[src/rtl/wishbone_spi_slave_if.sv]
// Wishbone classic bus bundle between a bus master and the SPI slave register block.
// Signal suffixes are from the slave's point of view.
interface wishbone_spi_slave_if;
    logic [4:0]  adr_i;
    logic [31:0] dat_i;
    logic [3:0]  sel_i;
    logic        we_i;
    logic        cyc_i;
    logic        stb_i;
    logic [31:0] dat_o;
    logic        ack_o;
    logic        err_o;

    modport master (
        output adr_i, dat_i, sel_i, we_i, cyc_i, stb_i,
        input  dat_o, ack_o, err_o
    );

    modport slave (
        input  adr_i, dat_i, sel_i, we_i, cyc_i, stb_i,
        output dat_o, ack_o, err_o
    );
endinterface

[src/rtl/wishbone_spi_slave.sv]
// Wishbone register front-end for an SPI master core: TX/RX data, CTRL, DIVIDER and SS registers,
// single-cycle registered ack/err termination and a transfer-complete interrupt.
module wishbone_spi_slave (
    input  logic                 clk_in,
    input  logic                 rst_in,
    wishbone_spi_slave_if.slave  wb,
    input  logic [127:0]         rx_data_i,
    input  logic                 xfer_done_i,
    output logic [127:0]         tx_data_o,
    output logic [13:0]          ctrl_o,
    output logic [15:0]          divider_o,
    output logic [7:0]           ss_o,
    output logic                 int_o
);
    localparam logic [13:0] CTRL_WMASK = 14'h3F7F;
    localparam int          GO_BIT     = 8;
    localparam int          IE_BIT     = 12;

    logic [127:0] tx_q, tx_d;
    logic [13:0]  ctrl_q, ctrl_d;
    logic [15:0]  div_q, div_d;
    logic [7:0]   ss_q, ss_d;
    logic [31:0]  dat_q, dat_d;
    logic         ack_q, ack_d;
    logic         err_q, err_d;
    logic         int_q, int_d;

    logic         req;
    logic         wr_en;
    logic [2:0]   word;
    logic [31:0]  lane_mask;
    logic [31:0]  rd_data;
    logic [31:0]  old_word;
    logic [31:0]  merged;
    logic         unused_adr_bits;

    assign unused_adr_bits = ^wb.adr_i[1:0];

    // Address decode and byte-lane merge; a request is only seen while no termination is showing,
    // which is what spaces back-to-back strobes to every second cycle.
    always_comb begin
        word      = wb.adr_i[4:2];
        req       = wb.cyc_i & wb.stb_i & ~ack_q & ~err_q;
        wr_en     = req & wb.we_i & (word != 3'd7) & ~ctrl_q[GO_BIT];
        lane_mask = {{8{wb.sel_i[3]}}, {8{wb.sel_i[2]}}, {8{wb.sel_i[1]}}, {8{wb.sel_i[0]}}};
        rd_data   = '0;
        old_word  = '0;
        case (word)
            3'd0, 3'd1, 3'd2, 3'd3: begin
                rd_data  = rx_data_i[{word[1:0], 5'd0} +: 32];
                old_word = tx_q[{word[1:0], 5'd0} +: 32];
            end
            3'd4: begin
                rd_data  = {18'd0, ctrl_q};
                old_word = {18'd0, ctrl_q};
            end
            3'd5: begin
                rd_data  = {16'd0, div_q};
                old_word = {16'd0, div_q};
            end
            3'd6: begin
                rd_data  = {24'd0, ss_q};
                old_word = {24'd0, ss_q};
            end
            default: begin
                rd_data  = '0;
                old_word = '0;
            end
        endcase
        merged = (old_word & ~lane_mask) | (wb.dat_i & lane_mask);
    end

    always_comb begin
        tx_d   = tx_q;
        ctrl_d = ctrl_q;
        div_d  = div_q;
        ss_d   = ss_q;
        dat_d  = dat_q;
        ack_d  = 1'b0;
        err_d  = 1'b0;
        int_d  = int_q;

        if (req) begin
            if (word == 3'd7) begin
                err_d = 1'b1;
                dat_d = '0;
            end else begin
                ack_d = 1'b1;
                dat_d = rd_data;
            end
        end

        if (wr_en) begin
            case (word)
                3'd0, 3'd1, 3'd2, 3'd3: tx_d[{word[1:0], 5'd0} +: 32] = merged;
                3'd4:                   ctrl_d = merged[13:0] & CTRL_WMASK;
                3'd5:                   div_d  = merged[15:0];
                3'd6:                   ss_d   = merged[7:0];
                default:                ;
            endcase
        end

        // Completion beats a simultaneous GO write; an interrupt set beats the ack-driven clear.
        if (xfer_done_i) begin
            ctrl_d[GO_BIT] = 1'b0;
        end
        if (ack_q) begin
            int_d = 1'b0;
        end
        if (xfer_done_i && ctrl_q[IE_BIT]) begin
            int_d = 1'b1;
        end
    end

    always_ff @(posedge clk_in or posedge rst_in) begin
        if (rst_in) begin
            tx_q   <= '0;
            ctrl_q <= '0;
            div_q  <= 16'hFFFF;
            ss_q   <= '0;
            dat_q  <= '0;
            ack_q  <= 1'b0;
            err_q  <= 1'b0;
            int_q  <= 1'b0;
        end else begin
            tx_q   <= tx_d;
            ctrl_q <= ctrl_d;
            div_q  <= div_d;
            ss_q   <= ss_d;
            dat_q  <= dat_d;
            ack_q  <= ack_d;
            err_q  <= err_d;
            int_q  <= int_d;
        end
    end

    assign wb.dat_o  = dat_q;
    assign wb.ack_o  = ack_q;
    assign wb.err_o  = err_q;
    assign tx_data_o = tx_q;
    assign ctrl_o    = ctrl_q;
    assign divider_o = div_q;
    assign ss_o      = ss_q;
    assign int_o     = int_q;
endmodule
[src/flat_wrapper.sv]
// flat-port wrapper written by rule: the top's interface ports become plain ports
module wishbone_spi_slave_flat 
  (clk_in, rst_in, rx_data_i, xfer_done_i, tx_data_o, ctrl_o, divider_o, ss_o, int_o, wb_adr_i, wb_dat_i, wb_sel_i, wb_we_i, wb_cyc_i, wb_stb_i, wb_dat_o, wb_ack_o, wb_err_o);
  wishbone_spi_slave_if wb_i ();
  input  logic clk_in;
  input  logic rst_in;
  input  logic [127:0] rx_data_i;
  input  logic xfer_done_i;
  output logic [127:0] tx_data_o;
  output logic [13:0] ctrl_o;
  output logic [15:0] divider_o;
  output logic [7:0] ss_o;
  output logic int_o;
  input wire logic [$bits(wb_i.adr_i)-1:0] wb_adr_i;
  input wire logic [$bits(wb_i.dat_i)-1:0] wb_dat_i;
  input wire logic [$bits(wb_i.sel_i)-1:0] wb_sel_i;
  input wire logic [$bits(wb_i.we_i)-1:0] wb_we_i;
  input wire logic [$bits(wb_i.cyc_i)-1:0] wb_cyc_i;
  input wire logic [$bits(wb_i.stb_i)-1:0] wb_stb_i;
  output wire logic [$bits(wb_i.dat_o)-1:0] wb_dat_o;
  output wire logic [$bits(wb_i.ack_o)-1:0] wb_ack_o;
  output wire logic [$bits(wb_i.err_o)-1:0] wb_err_o;
  assign wb_i.adr_i = wb_adr_i;
  assign wb_i.dat_i = wb_dat_i;
  assign wb_i.sel_i = wb_sel_i;
  assign wb_i.we_i = wb_we_i;
  assign wb_i.cyc_i = wb_cyc_i;
  assign wb_i.stb_i = wb_stb_i;
  assign wb_dat_o = wb_i.dat_o;
  assign wb_ack_o = wb_i.ack_o;
  assign wb_err_o = wb_i.err_o;
  wishbone_spi_slave u_core (.clk_in(clk_in), .rst_in(rst_in), .wb(wb_i), .rx_data_i(rx_data_i), .xfer_done_i(xfer_done_i), .tx_data_o(tx_data_o), .ctrl_o(ctrl_o), .divider_o(divider_o), .ss_o(ss_o), .int_o(int_o));
endmodule
[config.mk]
export PLATFORM = asap7
export DESIGN_NAME = wishbone_spi_slave_flat
export DESIGN_NICKNAME = d
export VERILOG_FILES = /design/src/rtl/wishbone_spi_slave_if.sv /design/src/rtl/wishbone_spi_slave.sv /design/src/flat_wrapper.sv
export SDC_FILE = /design/constraint.sdc
export NUM_CORES = 1
export LEC_CHECK = 0
export CORE_MARGIN = 0.5
export CORE_UTILIZATION = 48
export CORNER = BC
export DETAILED_ROUTE_END_ITERATION = 7
export DONT_BUFFER_PORTS = 1
export PLACE_DENSITY = 0.65
export SYNTH_ARGS = -nofsm -noshare
export SYNTH_HDL_FRONTEND = slang
export SYNTH_SLANG_ARGS = --single-unit
[constraint.sdc]
# times in ps, capacitances in fF
create_clock -name clk_in -period 1310 [get_ports clk_in]
set_clock_uncertainty 15 [all_clocks]
set_input_delay 131 -clock clk_in [delete_from_list [all_inputs] [get_ports clk_in]]
set_output_delay 131 -clock clk_in [all_outputs]
set_load 0.5 [all_outputs]
* Word-level counts from Yosys, hierarchy flattened
Index checks and enable logic that the tools add are counted.
** Storage, ports and cells
- Flip-flop bits (word level) :: 200
- Word-level logic and storage cells :: 59
** Cells by class
- Muxes and demuxes :: 13
- Reductions and logical operators :: 11
- Equal/unequal tests :: 8
- $add $sub $neg :: 1
- Shift operators :: 4
- Bitwise operators :: 13
** Operator list (count)
- $pmux 32 s4 :: 2
- $shiftx 128x8->32 :: 2
- $bwmux 128 :: 1
- $shift 32x9->128 const A :: 1
- $shiftx 32x9->128 :: 1
- $and 32x32->32 :: 2
- $mux 32 :: 1
- $not 32->32 :: 1
- $or 32x32->32 :: 1
- $mux 9 :: 2
- $eq 3x3->1 const B :: 4
- $reduce_and 2->1 :: 5
- $neg 7->9 :: 1
- $mux 1 :: 7
- $and 1x1->1 :: 6
- $eq 3x2->1 const B :: 2
- $reduce_bool 2->1 :: 3
- $reduce_or 4->1 :: 1
- $eq 3x1->1 const B :: 1
- $logic_not 3->1 :: 1
- $ne 3x3->1 const B :: 1
- $not 1->1 :: 3
- $logic_and 1x1->1 :: 1

* Longest topological paths before layout
Gate-level depths: netlist of run 1.
- Depth after elaboration :: 8
- Mapped depth :: 7
- Depth with buffers taken out :: 5

* Worst setup path before layout of run 1
OpenSTA, ideal clock, no wires.
- Path kind :: input-to-reg
- Start point :: input wb_stb_i
- End point :: register u_core.tx_q[64], in the netlist u_core.tx_data_o[64]
- Arrival :: 267.3 ps
- Slack :: 1013.1 ps
- Setup time :: 14.6 ps
- Stages on the path :: 6
- Cells stage by stage :: AND4x1 -> AND4x2 -> BUFx6f -> AND2x2 -> BUFx3 -> AO21x2
** Between the ends
- Longest elaborated chain between the ends :: 7
** Ends and longest elaborated chain
- start, declared :: RTL line flat_wrapper.sv:19 : input wire logic [$bits(wb_i.stb_i)-1:0] wb_stb_i;
- $and 1x1->1 (3 in series) :: RTL line wishbone_spi_slave.sv:43 : req = wb.cyc_i & wb.stb_i & ~ack_q & ~err_q;
- $and 1x1->1 (3 in series) :: RTL line wishbone_spi_slave.sv:44 : wr_en = req & wb.we_i & (word != 3'd7) & ~ctrl_q[GO_BIT];
- $reduce_and 2->1 (no source line)
- end signal, assigned :: RTL line wishbone_spi_slave.sv:126 : tx_q <= tx_d;
- end, declared :: RTL line wishbone_spi_slave.sv:19 : logic [127:0] tx_q, tx_d;
No other way between the ends.
A chain may end at the register's enable or synchronous reset.

* Worst setup path after layout of run 1
- Start point :: input wb_adr_i[3]
- End point :: register u_core.ctrl_q[8], in the netlist u_core.ctrl_o[8]
** Between the ends
- Longest elaborated chain between the ends :: 8
- Elaborated cells between the ends (all ways) :: 21
- Classes of those cells :: 7 x eq/ne; 1 x shift; 4 x mux; 4 x bitwise; 5 x reduce/logical
** Ends and longest elaborated chain
- start, declared :: RTL line flat_wrapper.sv:14 : input wire logic [$bits(wb_i.adr_i)-1:0] wb_adr_i;
- parallel branches: the longest is 8 deep, another holds $shiftx 128x8->32
- end signal, assigned :: RTL line wishbone_spi_slave.sv:127 : ctrl_q <= ctrl_d;
- end, declared :: RTL line wishbone_spi_slave.sv:20 : logic [13:0] ctrl_q, ctrl_d;
Parallel ways; which one is timed is not known. The select of a mux whose other input is x is not followed.

==> results.yml, run 1 <==
status:
  status: "finished clean"
cells_and_area:
  diodes: 0
  num-fill-cells: 1968
  final_layout_size_suffix_gt1_share_pct: 24.9
  stdcell_count: 1639
  multiInputGateArea_sq_um: 79.4
  area_delta_synth_final_pct: 6.22
  seqCellArea_sq_um: 75.8
  final_util_pct: 51.7
  nets: 1661
  stdcell_area_sq_um: 186
cts:
  holdBufCountCts: 0
  cts_tree: "built"
  cts_buffers: 17
  h-tree-depth: 4
  clockBufferDepth: 2
  insertion_delay_ps: 67
  cts_root_buffer: "BUFx4"
  path_clk_slew_ps: 15
  ctsResizeCount: 0
  post-cts-setup-buffer-count: 0
  cts_sinks: 200
synthesis:
  async_flop_share_pct: 100
  yosys_warnings: 1
  synth_cells: 1356
  ys.flop_type: "DFFASRHQNx1"
  syn_avg_cell_area_sq_um: 0.129
  netlist_area_sq_um: 175
  yosysSeqAreaShare_pct: 43.3
  yosys_register_bits: 200
  ys_types: 38
  synth.area.top_cells: "DFFASRHQNx1 43%, AO21x1 9.4%, INVx1 6.4%, OA211x2 6.3%, NAND2x1 6.1%"
  synth_top_area_cell: "DFFASRHQNx1"
  synth.top_cell.area_share_pct: 43.3
  synth.most_common_cell: "INVx1"
  synth_common_cells: "256 x INVx1, 200 x DFFASRHQNx1, 188 x AO21x1"
floorplan:
  core-area_sq_um: 359
  die_y_microns: 20.1
  start_util_pct: 48.7
  dieArea_sq_um: 404
  rows: 70
  die-width_microns: 20.1
  pin_count: 376
timing:
  tightest_slew_ps: 247
  min_period_ps: 446
  max_freq_ghz: 2.24
  relSlewSlack_pct: 22.7
  setup_tns_ps: 0
  rsz0062_at_grt: "false"
  period_share_pct: 34.0
  maxSlewViolCount: 0
  hold_viol: 0
  setup_violations: 0
placed_design:
  place_area_sq_um: 180
  dp_hpwl_mm: 3.06
  port_buffers: 0
  gp_congestion: 0.587
  placedCellCount: 1606
worst_setup_path:
  cp-end-kind: "flip-flop"
  critPathArrivalTime_ps: 478
  rr_endpoint: "u_core.tx_data_o[110]"
  crit_required_ps: 1342
  crit_fanout: 140
  cp-startpoint: "wb_adr_i[3]"
  reg2reg_slack_ps: 943
  r2r-start: "u_core.ctrl_o[8]"
  critPathLaunchType: "input pin"
  path_class: "input pin to flip-flop"
  reg2reg_depth: 5
grt:
  grt_start_max_net_pins: 249
  grt_pass1_vias: 11100
  grt_overflow: 0
  gr-usage-all-layers_pct: 12.9
  grt_first_pass_wirelength_mm: 6.48
routing:
  drt_iter0_markers: 278
  route.detailed.drc: 0
  drtAntennaViolNets: 0
  wl_per_cell_microns: 2.70
  via_count: 12900
  viasPerCell: 7.87
  wirelength_mm: 4.43
  dr.pass1.iters: 4
run:
  max-cap-violations: 0
worst_hold_path:
  min_from: "u_core.wb.dat_o[28]"
  whs_path_depth: 1
  hold_end: "u_core.wb.dat_o[28]"
  hp-class: "flip-flop to flip-flop"
pwr:
  powerDensity_nw_per_um2: 3730
  peakVddDrop_uv: 1220
  p_leak_nw: 88.2
  finalPower_w: 0.000694
[cells by family after synthesis]
group	Yosys count	share of synthesized area, %
other cells	2	0.0500
flops	200	43.3
simple gates	335	17.4
compound gates	467	28.1
buf+inv	352	11.2
[sequential cells by signal, indices dropped and copies added, names as in the netlist]
register / cells
u_core.tx_data_o: 128
u_core.wb.dat_o: 32
u_core.wb.err_o: 1
u_core.divider_o: 16
u_core.int_o: 1
u_core.ss_o: 8
u_core.ctrl_o: 13
u_core.wb.ack_o: 1
[power by group]
group / leakage [nW] / internal, W / switching [W]
Combinational: 60.4 / 0.000112 / 0.000101
Clock: 4.65 / 0.0000924 / 0.0000908
Sequential: 23.1 / 0.000263 / 0.0000344
Total: 88.2 / 0.000467 / 0.000226
[routing by layer]
layer,GRT usage [%],up-vias,wire [microns]
M6,0,2,0
M7,0,-,4
M1,-,4473,-
M4,5.71,238,648
M5,4.34,6,225
M3,23.8,1102,1980
M2,30.5,7084,1570
[cell usage in the layout, fill, tap and decap left out, drive strengths merged]
master     synthesis  final
INV              257    267
AND3               3      3
OR3               26     26
OR4                1      1
AO22               1      1
OA33               2      2
NAND2            124    124
AOI21              1      1
AND4               6      6
OA22              16     16
AND2              86     86
TIEHI              1    200
OA21              97     97
AO32               9      9
AO222              1      1
AO221             12     12
AO211              7      7
CKINVDC            0      1
AO21             209    209
OR2                2      2
NOR2              83     83
BUF               95     28
NAND3              2      2
AOI22              1      1
TIELO              1      1
DFFASRHQN        200    200
OAI21             16     16
OA211             95     95
AND5               2      2
[how the worst max path moves through the flow]
stage                                endpoint  slack (ps)
final                        u_core.ctrl_o[8]         864
after CTS                    u_core.ctrl_o[8]         929
after floorplan           u_core.divider_o[0]         629
after detailed placement     u_core.ctrl_o[8]         868
after global placement       u_core.ctrl_o[8]         871
after global routing         u_core.ctrl_o[8]         865
[critical path: stages]
cell	delay, ps
BUFx24	40
INVx1	80
AND4x1	45
AND3x1	81
OA211x2	31
OA21x2	16
[metrics by stage]
step / hold slack [ps] / worst slack, ps
2_1_floorplan: 21.9 / 629
3_3_place_gp: 22.8 / 871
3_5_place_dp: 23.1 / 868
4_1_cts: 23.3 / 929
5_1_grt: 24.1 / 865
6_report: 23.0 / 864
[layout make-up]
class                      instances  share of cell area (%)
tap                              140                    2.20
timing repair buffer               7                   0.549
sequential                       200                    40.8
clock inverter                    11                   0.667
tie                              201                    4.73
clock buffer                      21                    2.20
multi-input combinational        802                    42.8
inverter                         257                    6.08
Power figures use the tool's default switching activity.
==> run 2: changes to the inputs <==
==> constraint.sdc (replaced) <==
# times in ps, capacitances in fF
create_clock -name clk_in -period 430 [get_ports clk_in]
set_clock_uncertainty 15 [all_clocks]
set_input_delay 43 -clock clk_in [delete_from_list [all_inputs] [get_ports clk_in]]
set_output_delay 43 -clock clk_in [all_outputs]
set_load 0.5 [all_outputs]
==> results.yml, run 2 (same netlist as run 1, synthesis figures left out) <==
status:
  status: "finished clean"
worst_setup_path:
  crit_slowest_cell: "AND3x1"
  cpLargestDelayFamily: "simple AND/OR/NAND/NOR gates"
  crit_fanout: 130
  crit_chain: "BUFx24 > INVx1 > AND4x1 > AND3x1 > OA211x2 > OA21x2 > BUFx2"
  cp-end-kind: "flip-flop"
  crit_required_ps: 461
  critPathArrivalTime_ps: 431
  cp_slowest_stage_delay_ps: 81
  critPathLaunchType: "input pin"
  critical_path_buf_inv_count: 3
  path_class: "input pin to flip-flop"
routing:
  route.detailed.drc: 0
  drtAntennaViolNets: 0
  viasPerCell: 7.52
  dr_wl_m3_mm: 2.13
  drt_iter0_markers: 377
  routed-wl-m4_microns: 698
  via_count: 13700
  wl_per_cell_microns: 2.53
  dr.pass1.iters: 4
  wl_m2_mm: 1.61
  wirelength_mm: 4.63
grt:
  grt_first_pass_wirelength_mm: 6.81
  grt_start_max_net_pins: 249
  gr-usage-all-layers_pct: 13.5
  grt_pass1_vias: 11900
  grt_overflow: 0
pwr:
  powerDensity_nw_per_um2: 10900
  p_leak_nw: 98.0
  peakVddDrop_uv: 3270
timing:
  period_share_pct: 93.0
  layout_setup_ws_ps: 30.1
  tightest_slew_ps: 280
  relSlewSlack_pct: 12.4
  maxSlewViolCount: 0
  setup_tns_ps: 0
  holdWs_ps: 1.35
  min_period_ps: 400
  rsz0062_at_grt: "false"
  max_freq_ghz: 2.50
  hold_viol: 0
  setup_violations: 0
cells_and_area:
  final_cell_mix: "255 x INVx1, 200 x DFFASRHQNx1, 200 x TIEHIx1"
  area_delta_synth_final_pct: 14.1
  diodes: 0
  num-fill-cells: 2037
  nets: 1850
  largest_reg_flops: 128
  layout_commonest_cell: "INVx1"
  final_layout_size_suffix_gt1_share_pct: 33.4
cts:
  post-cts-setup-buffer-count: 0
  clockBufferDepth: 2
  cts_sinks: 200
  cts_root_buffer: "BUFx4"
  cts_buffers: 17
  cts_tree: "built"
  path_clk_slew_ps: 14
  ctsResizeCount: 0
  insertion_delay_ps: 66
  h-tree-depth: 4
placed_design:
  preCtsSetupSlack_ps: 147
  gp_congestion: 0.584
  port_buffers: 0
  dp_hpwl_mm: 3.04
floorplan:
  dieArea_sq_um: 404
  pin_count: 376
  core-area_sq_um: 359
  start_util_pct: 48.7
  rows: 70
  die-width_microns: 20.1
  die_y_microns: 20.1
run:
  max-cap-violations: 0
worst_hold_path:
  hp-class: "input pin to flip-flop"
## run 2: cell types whose count changed in the layout (fill, tap and decap cells not counted), sizes merged
cell     delta
BUF       +189
CKINVDC     -1
INV         +1
## run 2: worst paths after layout
kind	to	cells after the start	slack (ps)	from
max in group asynchronous	u_core.tx_data_o[74]	5	235	rst_in
min in group asynchronous	u_core.tx_data_o[50]	4	8	rst_in
setup / recovery	u_core.ctrl_o[8]	7	30	wb_adr_i[3]
hold / removal	u_core.wb.err_o	4	1	wb_adr_i[3]
hold reg to reg	u_core.tx_data_o[21]	2	33	u_core.tx_data_o[21]
setup reg to reg	u_core.wb.dat_o[28]	7	131	u_core.wb.ack_o
## run 2: layout make-up
cell class                      instances  area (sq um)  share of cell area [%]
Clock buffer                           21          4.18                    2.10
Multi-Input combinational cell        802          79.4                    39.8
Timing Repair Buffer                  196          14.9                    7.47
Tap cell                              140          4.08                    2.05
Clock inverter                         11          1.05                   0.526
Inverter                              257          11.3                    5.67
Sequential cell                       200          75.8                    38.0
Tie cell                              201          8.79                    4.40
## run 2: power breakdown
group / leakage, nW / switching, W / total [W] / internal [W]
logic: 70.1 / 0.000327 / 0.000707 / 0.000380
registers: 23.1 / 0.000106 / 0.000908 / 0.000803
clock network: 4.78 / 0.000280 / 0.000569 / 0.000289
## run 2: worst reg2reg max path: cells and delay by family (launching register included)
family | cells | stage delay, ps
simple gates | 3 | 142
flops | 1 | 45
buf+inv | 3 | 77
compound gates | 1 | 5
## run 2: through the flow
| step | utilization [%] | power (W) | cell area, sq um | instances |
|---|---|---|---|---|
| after global placement | 50.2 | 0.00155 | 180 | 1609 |
| final | 55.6 | 0.00218 | 200 | 1828 |
| after detailed placement | 50.2 | 0.00156 | 180 | 1609 |
| after global routing | 55.6 | 0.00225 | 200 | 1828 |
| after floorplan | - | 0.00151 | 184 | 1555 |
| after CTS | 55.4 | 0.00217 | 199 | 1825 |
## run 2: timing repair
| action | 4_1_cts | 5_1_grt |
|---|---|---|
| hold buffers | 184 | 2 |
| hold endpoints to repair | 264 | 3 |
| setup endpoints to repair | 0 | 0 |
## run 2: per-layer routing
metal / GRT usage (%) / vias to the layer above / share of wire, %
M7: 0 / - / 0
M6: 0 / 0 / 0
M5: 3.72 / 0 / 4.1
M4: 5.29 / 228 / 15
M3: 25.8 / 1128 / 46
M2: 32.0 / 7531 / 35
M1: - / 4851 / -
==> run 3: changes to the inputs <==
--- a/config.mk
+++ b/config.mk
@@ -5,11 +5,12 @@
 export SDC_FILE = /design/constraint.sdc
 export NUM_CORES = 1
 export LEC_CHECK = 0
-export CORE_MARGIN = 0.5
+export CORE_ASPECT_RATIO = 0.6
 export CORE_UTILIZATION = 48
 export CORNER = BC
 export DETAILED_ROUTE_END_ITERATION = 7
 export DONT_BUFFER_PORTS = 1
+export HOLD_SLACK_MARGIN = 8.0
 export PLACE_DENSITY = 0.65
 export SYNTH_ARGS = -nofsm -noshare
 export SYNTH_HDL_FRONTEND = slang
==> results.yml, run 3 (same netlist as run 1, synthesis figures left out) <==
worst_setup_path:
  critPathLaunchType: "input pin"
  rr_endpoint: "u_core.wb.dat_o[19]"
  critical_path_buf_inv_count: 5
  crit_fanout: 156
  reg2reg_slack_ps: 129
  cpLargestDelayFamily: "buffers and inverters"
  cp-end-kind: "flip-flop"
  critPathArrivalTime_ps: 406
  crit_chain: "BUFx24 > NAND2x1 > BUFx2 > OA211x2 > BUFx2 > OR3x1 > BUFx2 > AOI22x1 > BUFx2"
  crit_slowest_cell: "NAND2x1"
  path_class: "input pin to flip-flop"
  reg2reg_depth: 7
  crit_top_cell: "BUFx2"
  crit_required_ps: 467
  cp_slowest_stage_delay_ps: 55
  r2r-start: "u_core.wb.ack_o"
floorplan:
  dieArea_sq_um: 447
  start_util_pct: 48.8
  die-width_microns: 26.6
  rows: 54
  die_y_microns: 16.8
  core-area_sq_um: 358
  pin_count: 376
cells_and_area:
  largest_reg_flops: 128
  area_delta_synth_final_pct: 15.6
  final_util_pct: 56.4
  diodes: 0
  layout_commonest_cell: "INVx1"
  final_layout_size_suffix_gt1_share_pct: 34.1
  nets: 1871
  final_cell_mix: "255 x INVx1, 206 x BUFx2, 200 x DFFASRHQNx1, 200 x TIEHIx1, 188 x AO21x1"
timing:
  max_freq_ghz: 2.71
  rsz0062_at_grt: "false"
  relSlewSlack_pct: -26.6
  setup_violations: 0
  tightest_slew_ps: 405
  setup_tns_ps: 0
  hold_viol: 0
  layout_setup_ws_ps: 61.0
  period_share_pct: 85.8
  min_period_ps: 369
  maxSlewViolCount: 77
cts:
  cts_tree: "built"
  h-tree-depth: 4
  holdBufCountCts: 203
  cts_buffers: 17
  ctsResizeCount: 0
  path_clk_slew_ps: 13
  clockBufferDepth: 2
  insertion_delay_ps: 67
  post-cts-setup-buffer-count: 0
  cts_root_buffer: "BUFx8"
  cts_sinks: 200
routing:
  drtAntennaViolNets: 0
  dr_wl_m3_mm: 2.23
  wl_m2_mm: 1.91
  route.detailed.drc: 0
  drt_iter0_markers: 439
  dr.pass1.iters: 4
  wl_per_cell_microns: 2.90
  wirelength_mm: 5.27
  viasPerCell: 7.88
  routed-wl-m4_microns: 860
  via_count: 14300
grt:
  gr-usage-all-layers_pct: 13.9
  grt_overflow: 0
  grt_start_max_net_pins: 249
  grt_first_pass_wirelength_mm: 7.55
  grt_pass1_vias: 12200
status:
  violations: "max-slew violations"
  status: "complete, but fails checks"
pwr:
  peakVddDrop_uv: 5240
  powerDensity_nw_per_um2: 11700
  p_leak_nw: 101
worst_hold_path:
  hp-class: "input pin to flip-flop"
  min_from: "wb_adr_i[4]"
  whs_path_depth: 3
  hold_end: "u_core.wb.dat_o[4]"
placed_design:
  port_buffers: 0
  preCtsSetupSlack_ps: 142
  gp_congestion: 0.586
  dp_hpwl_mm: 3.51
run:
  max-cap-violations: 0
-- run 3: stage by stage --
step | instance area [sq um] | std cells | power, W | hold WS [ps]
after floorplan | 184 | 1555 | 0.00151 | 21.9
after global placement | 180 | 1580 | 0.00156 | 22.9
after detailed placement | 180 | 1580 | 0.00157 | 23.2
after CTS | 202 | 1814 | 0.00234 | 8.04
after global routing | 202 | 1816 | 0.00242 | 8.06
final | 202 | 1816 | 0.00236 | 9.36
-- run 3: per-layer routing --
layer,share of wire (%),track usage (%),vias up
M7,0.076,0,-
M6,0,0,2
M5,5.1,4.31,2
M4,16,5.79,290
M3,42,24.6,1361
M2,36,34.2,7764
M1,-,-,4892
-- run 3: worst max-delay path by stage --
stage	to	cells past startpoint	start
after floorplan	u_core.divider_o[0]	1	rst_in
after global placement	u_core.tx_data_o[111]	4	wb_adr_i[3]
after detailed placement	u_core.ctrl_o[8]	7	wb_adr_i[3]
after CTS	u_core.ctrl_o[8]	8	u_core.wb.ack_o
after global routing	u_core.ctrl_o[8]	9	wb_adr_i[3]
final	u_core.wb.dat_o[8]	9	wb_adr_i[3]
-- run 3: where the power goes --
part	internal (W)	switching, W
combinational	0.000392	0.000342
sequential	0.000804	0.000106
clock	0.000415	0.000298
-- run 3: layout make-up --
cell class,count,area [sq um]
repair buffers,217,16.5
inverters,257,11.3
well taps,108,3.15
clock inverters,8,0.962
fillers,1981,156
multi-input cells,802,79.4
tie cells,201,8.79
flip-flops and latches,200,75.8
clock buffers,23,6.15
-- run 3: worst reg2reg max path: stages (launching register included) --
cell         delay [ps]
DFFASRHQNx1          45
AND4x1               31
BUFx3                45
NAND2x1              70
OR3x1                42
BUFx2                16
OAI21x1               5
BUFx2                16
